`config.mk`:
```
export PLATFORM = ihp-sg13g2
export DESIGN_NAME = pseudo_axi_splitter
export DESIGN_NICKNAME = d
export VERILOG_FILES = /design/src/rtl/pseudo_axi_splitter_pkg.sv /design/src/rtl/paxi_cmd_fifo.sv /design/src/rtl/pseudo_axi_splitter.sv
export SDC_FILE = /design/constraint.sdc
export NUM_CORES = 1
export LEC_CHECK = 0
export BUFFER_PORTS_ARGS = -buffer_cell sg13g2_buf_2
export CAP_MARGIN = 0
export CORE_UTILIZATION = 45
export DETAILED_ROUTE_END_ITERATION = 12
export GPL_ROUTABILITY_DRIVEN = 0
export GPL_TIMING_DRIVEN = 1
export MAX_ROUTING_LAYER = Metal4
export PLACE_DENSITY = 0.71
export SLEW_MARGIN = 20
export SYNTH_ARGS = -nofsm -noshare
export SYNTH_HDL_FRONTEND = slang
export SYNTH_HIERARCHICAL = 1
export SYNTH_SLANG_ARGS = --single-unit
```
`constraint.sdc`:
```
create_clock -name clk -period 1.5 [get_ports clk]
set_input_delay 0.075 -clock clk [delete_from_list [all_inputs] [get_ports clk]]
set_output_delay 0.075 -clock clk [all_outputs]
set_load 0.01 [all_outputs]
```
`src/rtl/pseudo_axi_splitter_pkg.sv`:
```
`default_nettype none
// ============================================================================
// pseudo_axi_pkg : shared command type and direction encodings
// Rev 1.0
// ============================================================================
package pseudo_axi_pkg;

   typedef struct packed {
      logic [7:0]  id;
      logic [31:0] addr;
      logic [7:0]  len;
      logic [2:0]  size;
      logic [1:0]  burst;
      logic [1:0]  lock;
   } paxi_cmd_t;

   localparam logic ATYPE_READ  = 1'b0;
   localparam logic ATYPE_WRITE = 1'b1;

endpackage
`default_nettype wire

```
`src/rtl/paxi_cmd_fifo.sv`:
```
`default_nettype none
// ============================================================================
// paxi_cmd_fifo : register-based command FIFO with registered valid/occupancy
// Rev 1.0
// ============================================================================
module paxi_cmd_fifo
   import pseudo_axi_pkg::*;
#(
   parameter int DEPTH = 2
) (
   input  logic      clk,
   input  logic      reset,
   input  logic      push_valid_i,
   output logic      push_ready_o,
   input  paxi_cmd_t push_data_i,
   output logic      pop_valid_o,
   input  logic      pop_ready_i,
   output paxi_cmd_t pop_data_o,
   output logic      empty_o
);

   localparam int PW = (DEPTH > 1) ? $clog2(DEPTH) : 1;
   localparam int CW = $clog2(DEPTH) + 1;

   paxi_cmd_t         mem_q [DEPTH];
   logic [PW-1:0]     wr_ptr_q, rd_ptr_q;
   logic [CW-1:0]     count_q, count_d;
   logic              valid_q;
   logic              w_push, w_pop;

   assign push_ready_o = (count_q < CW'(DEPTH));
   // Output valid is masked during reset so it drops in the reset cycle itself.
   assign pop_valid_o  = valid_q & ~reset;
   assign pop_data_o   = mem_q[rd_ptr_q];
   assign empty_o      = (count_q == '0);

   assign w_push = push_valid_i & push_ready_o;
   assign w_pop  = pop_valid_o & pop_ready_i;

   always_comb begin
      count_d = count_q;
      case ({w_push, w_pop})
         2'b10:   count_d = count_q + CW'(1);
         2'b01:   count_d = count_q - CW'(1);
         default: count_d = count_q;
      endcase
   end

   always_ff @(posedge clk) begin
      if (reset) begin
         wr_ptr_q <= '0;
         rd_ptr_q <= '0;
         count_q  <= '0;
         valid_q  <= 1'b0;
      end else begin
         if (w_push) wr_ptr_q <= wr_ptr_q + PW'(1);
         if (w_pop)  rd_ptr_q <= rd_ptr_q + PW'(1);
         count_q <= count_d;
         valid_q <= (count_d != '0);
      end
   end

   always_ff @(posedge clk) begin
      if (w_push) mem_q[wr_ptr_q] <= push_data_i;
   end

endmodule
`default_nettype wire

```
`src/rtl/pseudo_axi_splitter.sv`:
```
`default_nettype none
// ============================================================================
// pseudo_axi_splitter : splits a combined pseudo-AXI command stream into AR/AW
// Rev 1.0
// ============================================================================
module pseudo_axi_splitter
   import pseudo_axi_pkg::*;
#(
   parameter int FIFO_DEPTH = 2
) (
   input  logic        clk,
   input  logic        reset,
   input  logic [7:0]  paxi_aid,
   input  logic [31:0] paxi_aaddr,
   input  logic [7:0]  paxi_alen,
   input  logic [2:0]  paxi_asize,
   input  logic [1:0]  paxi_aburst,
   input  logic [1:0]  paxi_alock,
   input  logic        paxi_atype,
   input  logic        paxi_avalid,
   output logic        paxi_aready,
   output logic [7:0]  axi_arid,
   output logic [31:0] axi_araddr,
   output logic [7:0]  axi_arlen,
   output logic [2:0]  axi_arsize,
   output logic [1:0]  axi_arburst,
   output logic [1:0]  axi_arlock,
   output logic        axi_arvalid,
   input  logic        axi_arready,
   output logic [7:0]  axi_awid,
   output logic [31:0] axi_awaddr,
   output logic [7:0]  axi_awlen,
   output logic [2:0]  axi_awsize,
   output logic [1:0]  axi_awburst,
   output logic [1:0]  axi_awlock,
   output logic        axi_awvalid,
   input  logic        axi_awready,
   output logic        idle
);

   logic      hold_valid_q, hold_valid_d;
   logic      hold_type_q;
   paxi_cmd_t hold_cmd_q;
   paxi_cmd_t w_in_cmd, w_ar_head, w_aw_head;
   logic      w_ar_push, w_aw_push, w_ar_room, w_aw_room;
   logic      w_ar_empty, w_aw_empty, w_drain, w_accept;

   assign w_in_cmd = '{id: paxi_aid, addr: paxi_aaddr, len: paxi_alen,
                       size: paxi_asize, burst: paxi_aburst, lock: paxi_alock};

   assign w_ar_push = hold_valid_q & (hold_type_q == ATYPE_READ);
   assign w_aw_push = hold_valid_q & (hold_type_q == ATYPE_WRITE);
   assign w_drain   = (w_ar_push & w_ar_room) | (w_aw_push & w_aw_room);

   // Built only from hold state and registered FIFO occupancy: no paxi_* input path.
   assign paxi_aready = (~hold_valid_q | w_drain) & ~reset;
   assign w_accept    = paxi_avalid & paxi_aready;
   assign idle        = reset | (~hold_valid_q & w_ar_empty & w_aw_empty);

   always_comb begin
      hold_valid_d = hold_valid_q;
      if (w_accept)     hold_valid_d = 1'b1;
      else if (w_drain) hold_valid_d = 1'b0;
   end

   always_ff @(posedge clk) begin
      if (reset) begin
         hold_valid_q <= 1'b0;
         hold_type_q  <= ATYPE_READ;
         hold_cmd_q   <= '0;
      end else begin
         hold_valid_q <= hold_valid_d;
         if (w_accept) begin
            hold_type_q <= paxi_atype;
            hold_cmd_q  <= w_in_cmd;
         end
      end
   end

   paxi_cmd_fifo #(.DEPTH(FIFO_DEPTH)) u_ar_fifo (
      .clk          (clk),
      .reset        (reset),
      .push_valid_i (w_ar_push),
      .push_ready_o (w_ar_room),
      .push_data_i  (hold_cmd_q),
      .pop_valid_o  (axi_arvalid),
      .pop_ready_i  (axi_arready),
      .pop_data_o   (w_ar_head),
      .empty_o      (w_ar_empty)
   );

   paxi_cmd_fifo #(.DEPTH(FIFO_DEPTH)) u_aw_fifo (
      .clk          (clk),
      .reset        (reset),
      .push_valid_i (w_aw_push),
      .push_ready_o (w_aw_room),
      .push_data_i  (hold_cmd_q),
      .pop_valid_o  (axi_awvalid),
      .pop_ready_i  (axi_awready),
      .pop_data_o   (w_aw_head),
      .empty_o      (w_aw_empty)
   );

   assign axi_arid    = w_ar_head.id;
   assign axi_araddr  = w_ar_head.addr;
   assign axi_arlen   = w_ar_head.len;
   assign axi_arsize  = w_ar_head.size;
   assign axi_arburst = w_ar_head.burst;
   assign axi_arlock  = w_ar_head.lock;

   assign axi_awid    = w_aw_head.id;
   assign axi_awaddr  = w_aw_head.addr;
   assign axi_awlen   = w_aw_head.len;
   assign axi_awsize  = w_aw_head.size;
   assign axi_awburst = w_aw_head.burst;
   assign axi_awlock  = w_aw_head.lock;

endmodule
`default_nettype wire

```
After elaboration in Yosys (flattened, before gate mapping)

Memories as Yosys holds them, arrays and structs flattened. A register that Yosys moved wholly into a read port is not among the register bits.
Cells that the tools add are included.

$lt $le $gt $ge: 2
Add/subtract/negate cells: 8
Bitwise gates (word level): 18
Multiplexer cells: 12
Equal/unequal tests: 4
Reductions and logical operators: 5

Operator list:

| operator              | count |
|---|---|
| $and A1 B1 Y1         | 12 |
| $mux W1               | 10 |
| $pmux W2 S2           | 2 |
| $reduce_bool A2 Y1    | 3 |
| $add A1 B1 Y1 const B | 4 |
| $add A2 B1 Y2 const B | 2 |
| $eq A2 B1 Y1 const B  | 2 |
| $eq A2 B2 Y1 const B  | 2 |
| $logic_not A2 Y1      | 2 |
| $lt A2 B2 Y1 const B  | 2 |
| $sub A2 B1 Y2 const B | 2 |
| $not A1 Y1            | 3 |
| $or A1 B1 Y1          | 3 |

Memory bits (writable): 220
Memories: 2
Output and inout bits: 114
Register bits: 67
Bits of input ports: 61
Logic and storage cells: 67

Memory list:

| memory          | words | bits a word | rd ports | clocked after Yosys merged registers in | wr ports | RTL line            | RTL |
|---|---|---|---|---|---|---|---|
| u_ar_fifo.mem_q | 2     | 55          | 1        | 1                                       | 1        | paxi_cmd_fifo.sv:25 | `paxi_cmd_t mem_q [DEPTH];` |
| u_aw_fifo.mem_q | 2     | 55          | 1        | 1                                       | 1        | paxi_cmd_fifo.sv:25 |  |

Logic depth before layout (Yosys ltp)

Word-level depth: 8
Gate-level depth with buffers: 8
Depth with buffers taken out: 5

By module

Netlist, hierarchy kept.

Modules (own cells, without submodules):

| module                    | cells an instance | sequential area each (um2) | area an instance (um2) | instances |
|---|---|---|---|---|
| paxi_cmd_fifo (u_ar_fifo) | 328               | 5682.7                     | 9592.7                 | 1 |
| paxi_cmd_fifo (u_aw_fifo) | 327               | 5682.7                     | 9402.2                 | 1 |
| pseudo_axi_splitter       | 198               | 2792.4                     | 4398.1                 | 1 |

Least setup slack after synthesis

Ideal clock, no wire load.

Path type: register to register
Start: register hold_valid_q
End: memory u_aw_fifo/mem_q[0][0] in the netlist's numbering
Data required time: 1.378 ns
Buffers on the path: 2
Stages on the path, launching flop included: 7
Period minus slack after synthesis: 1.100 ns
Setup time: 0.122 ns
Setup slack: 0.400 ns
Arrival time: 0.978 ns
Cell sequence: dfrbpq_1 -> and2_1 -> nor2b_2 -> nor2b_2 -> buf_8 -> buf_16 -> mux2_1

Word-level cells in the longest chain between the ends: 4

Ends and longest elaborated chain:

| item                          | RTL line                  | RTL |
|---|---|---|
| from (decl)                   | pseudo_axi_splitter.sv:41 | `logic hold_valid_q, hold_valid_d;` |
| from (signal assigned)        | pseudo_axi_splitter.sv:72 | `hold_valid_q <= hold_valid_d;` |
| $and A1 B1 Y1                 | pseudo_axi_splitter.sv:52 | `assign w_aw_push = hold_valid_q & (hold_type_q == ATYPE_WRITE);` |
| named net w_aw_push           | pseudo_axi_splitter.sv:45 | `logic w_ar_push, w_aw_push, w_ar_room, w_aw_room;` |
| $and A1 B1 Y1                 | paxi_cmd_fifo.sv:37       | `assign w_push = push_valid_i & push_ready_o;` |
| $mux W1                       | paxi_cmd_fifo.sv:64       | `if (w_push) mem_q[wr_ptr_q] <= push_data_i;` |
| $mux W1 (not written as such) | paxi_cmd_fifo.sv:64       |  |
| to (decl)                     | paxi_cmd_fifo.sv:25       |  |

The timed path passes the listed nets, and every way through them passes these cells.

Worst setup path in the final report

Start: register u_aw_fifo.count_q[1]
End: register hold_cmd_q[14] in the netlist's numbering

Word-level cells in the longest chain between the ends: 6

Ends and longest elaborated chain:

| item                   | RTL line                  | RTL |
|---|---|---|
| from (decl)            | paxi_cmd_fifo.sv:27       | `logic [CW-1:0] count_q, count_d;` |
| from (signal assigned) | paxi_cmd_fifo.sv:58       | `count_q <= count_d;` |
| $lt A2 B2 Y1           | paxi_cmd_fifo.sv:31       | `assign push_ready_o = (count_q < CW'(DEPTH));` |
| named net w_aw_room    | pseudo_axi_splitter.sv:45 |  |
| $and A1 B1 Y1          | pseudo_axi_splitter.sv:53 | `assign w_drain = (w_ar_push & w_ar_room) \| (w_aw_push & w_aw_room);` |
| $or A1 B1 Y1           | pseudo_axi_splitter.sv:53 |  |
| $or A1 B1 Y1           | pseudo_axi_splitter.sv:56 | `assign paxi_aready = (~hold_valid_q \| w_drain) & ~reset;` |
| $and A1 B1 Y1          | pseudo_axi_splitter.sv:56 |  |
| $and A1 B1 Y1          | pseudo_axi_splitter.sv:57 | `assign w_accept = paxi_avalid & paxi_aready;` |
| to (signal assigned)   | pseudo_axi_splitter.sv:75 | `hold_cmd_q <= w_in_cmd;` |
| to (decl)              | pseudo_axi_splitter.sv:43 | `paxi_cmd_t hold_cmd_q;` |

The timed path passes the listed nets, and every way through them passes these cells.
A chain may end at the register's enable or synchronous reset.

==> flow_summary.ini <==
[worst_setup_path]
r2r_setup_slack_ps = 100
crit_type = reg -> reg
crit_path_start_kind = register
worstPathCellList = inv_1 -> mux2_2 -> o21ai_1 -> buf_4 -> buf_8 -> buf_2 -> buf_16 -> and2_1 -> a21o_1
cp_slowest_cell = dfrbpq_1
cpPeakStageDelay_ps = 220
r2r_cells = 9
path_buf_inv = 5
crit_fanout = 8
arrival_ps = 1580
r2r-start = u_aw_fifo/count_q[1]
rr_endpoint = hold_cmd_q[14]
cp_top_family = buffers and inverters
cp.required_ps = 1680
worst_setup_path_end_kind = register

[worst_hold_path]
hold_start = axi_arready
hp-class = in -> reg
holdPathStages = 4

[cts]
htree_levels = 3
numCtsBuffers = 46
cts_tree = done
cts_setup_buffers = 0
clk_latency_ps = 310
clock_sinks = 289
clkSlewWorstSetupHoldPaths_ps = 30
clockBufferDepth = 3
cts_root_buf = buf_8

[cells_and_area]
final_util_pct = 58.6
multi_input_area_um2 = 7890
fillerInstances = 2479
n_antenna_cell = 0
drive_above_1_share_pct = 19.5
finalNetCount = 1518
final_area_um2 = 29700
area_growth_pct = 27.1
regArea_um2 = 14200

[timing]
timing.setup.tns_ps = 0
max_freq_mhz = 715
maxSlewHeadroom_pct = 89.4
drv_slew = 0
period_share_pct = 93.2
fin_hold_ws_ps = 155
setup_viol = 0
rsz0062_at_grt = false
finClkSkew_ps = 10.4
hold_viol = 0
drv_fanout = 0
period_minus_slack_ps = 1400
worst_pin_slew_ps = 265

[route]
drt-total-wl_um = 40900
viasPerCell = 5.14
firstDrtPassIters = 4
remaining_drc_errors = 0
drtIter0Drc = 232
post_drt_wl_per_cell_um = 28.0
ant_nets = 0
vias = 7507

[global_route]
grt_max_degree = 9
grt_pass1_vias = 8692
grt-ovfl-total = 0
metal3_usage_pct = 12.9
grt_pass1_wl_um = 62800
use_metal4_pct = 0
top_usage_layer = Metal2
grtUsagemetal2_pct = 19.0
grt_antenna_before_repair = 0
grt.total_usage_pct = 10.8

[power_and_ir_drop]
leakage_nw = 1540
irDropWorstVdd_v = 0.00946
power_density_nw_per_um2 = 721

[floorplan]
chipWidth_um = 263
die_y_um = 263
nWellTaps = 0
core_area_um2 = 50700
start_util_pct = 46.1
num_io_pins = 175
dieArea_um2 = 69200
num_rows = 59

[yosys]
yosysWarnings = 5
synthSimpleGateAreaFrac_pct = 3.78
synth.top_cells.by_area = dfrbpq_1, mux2_1, buf_16, a21o_1, and2_1
synthXorXnorAreaFrac_pct = 0.434
synthDistinctLibCells = 30
synth_area_leader_cell = dfrbpq_1
ys_ff_latch = 289
synth_compound_gate_area_share_pct = 3.41
yosysTopAreaCellShare_pct = 60.5
synth_comb_area_leader = multiplexers
ys_seq_area_share_pct = 60.5
yosysMostFrequentCell = mux2_1
syn_area_per_cell_um2 = 27.4
synth_mux_area_share_pct = 26.1
synth_common_cells = mux2_1, dfrbpq_1, a21o_1, and2_1
syn-cell-area_um2 = 23400
syn_inst = 853
ys.flop_type = dfrbpq_1

[placement]
postPlaceCellArea_um2 = 26700
port_buffers = 174
dpl.hpwl_um = 30800

[flow_run]
drv_cap = 0

[run_status]
status = finished, final reports clean
-- metrics by stage --
stage / setup slack [ps] / instances / power [W]
detailed placement: 33.8 / 1350 / 0.0148
floorplan: 400 / 1139 / 0.0139
finish: 101 / 1460 / 0.0214
global placement: 196 / 1348 / 0.0147
global route: 11.7 / 1460 / 0.0221
CTS: 77.6 / 1459 / 0.0216
-- cell families after synthesis --
| group | Yosys count |
|---|---|
| simple gates | 97 |
| flops | 289 |
| compound gates | 65 |
| mux | 336 |
| xor+xnor | 7 |
| other cells | 3 |
| buf+inv | 56 |
-- layer usage --
| metal | share of wire, % | vias up | wire length (um) |
|---|---|---|---|
| Metal5 | 0 | - | 0 |
| Metal1 | - | 4160 | - |
| Metal3 | 45 | 29 | 18300 |
| Metal2 | 55 | 3318 | 22400 |
| Metal4 | 0.54 | 0 | 219 |
-- worst register-to-register path, stage delays in order (launching register included) --
cell and delay, ps:
dfrbpq_1 220, inv_1 80, mux2_2 160, o21ai_1 140, buf_4 180, buf_8 90
buf_2 140, buf_16 100, and2_1 90, a21o_1 70
-- worst max path at each step --
stage	cells past startpoint	slack (ps)	startpoint	end
2_1_floorplan	6	400	hold_valid_q	u_aw_fifo/mem_q[0][0]
3_3_place_gp	6	200	hold_valid_q	u_ar_fifo/mem_q[1][2]
3_5_place_dp	9	30	u_aw_fifo/count_q[1]	hold_cmd_q[14]
4_1_cts	9	80	u_aw_fifo/count_q[1]	hold_cmd_q[14]
5_1_grt	9	10	u_aw_fifo/count_q[1]	hold_cmd_q[14]
6_report	9	100	u_aw_fifo/count_q[1]	hold_cmd_q[14]
-- where the power goes --
group          switching, W  internal, W  total (W)
sequential         0.000433       0.0119     0.0124
combinational      0.000950      0.00147    0.00242
clock               0.00225      0.00440    0.00665
total               0.00364       0.0178     0.0214
-- placed cells by master (no fill, tap or decap), types with 5 or more instances in the layout --
master | synthesis | routed
a21o_1 | 56 | 56
a21oi_1 | 5 | 5
and2_1 | 56 | 56
buf_1 | 5 | 48
buf_16 | 17 | 42
buf_2 | 13 | 198
buf_4 | 5 | 7
buf_8 | 13 | 19
dfrbpq_1 | 289 | 287
dlygate4sd3_1 | 0 | 59
mux2_1 | 330 | 330
mux2_2 | 6 | 6
nand2_1 | 5 | 5
nor2_1 | 17 | 17
tiehi | 3 | 289
-- sequential cells by signal, indices dropped and copies added, names as in the netlist, named ones only --
register            cells
u_ar_fifo/mem_q       110
u_ar_fifo/rd_ptr_q      1
u_ar_fifo/wr_ptr_q      1
hold_type_q             1
hold_cmd_q             55
u_aw_fifo/rd_ptr_q      1
u_aw_fifo/valid_q       1
u_aw_fifo/wr_ptr_q      1
u_ar_fifo/valid_q       1
u_ar_fifo/count_q       2
hold_valid_q            1
u_aw_fifo/mem_q       110
u_aw_fifo/count_q       2
-- cell type report --
cell class	count	area share, %
Tie cell	289	7.05
Sequential cell	289	47.6
Clock inverter	1	0.0183
Multi-Input combinational cell	505	26.5
Timing Repair Buffer	323	11.7
Clock buffer	50	6.97
Inverter	3	0.0549
-- timing repair --
action	in CTS	in global routing
resized for setup	2	1
hold buffers	58	1
pin swaps	0	0
endpoints found under the hold margin	59	1
endpoints found under the setup margin	3	4
(Power assumes the default switching activity.)
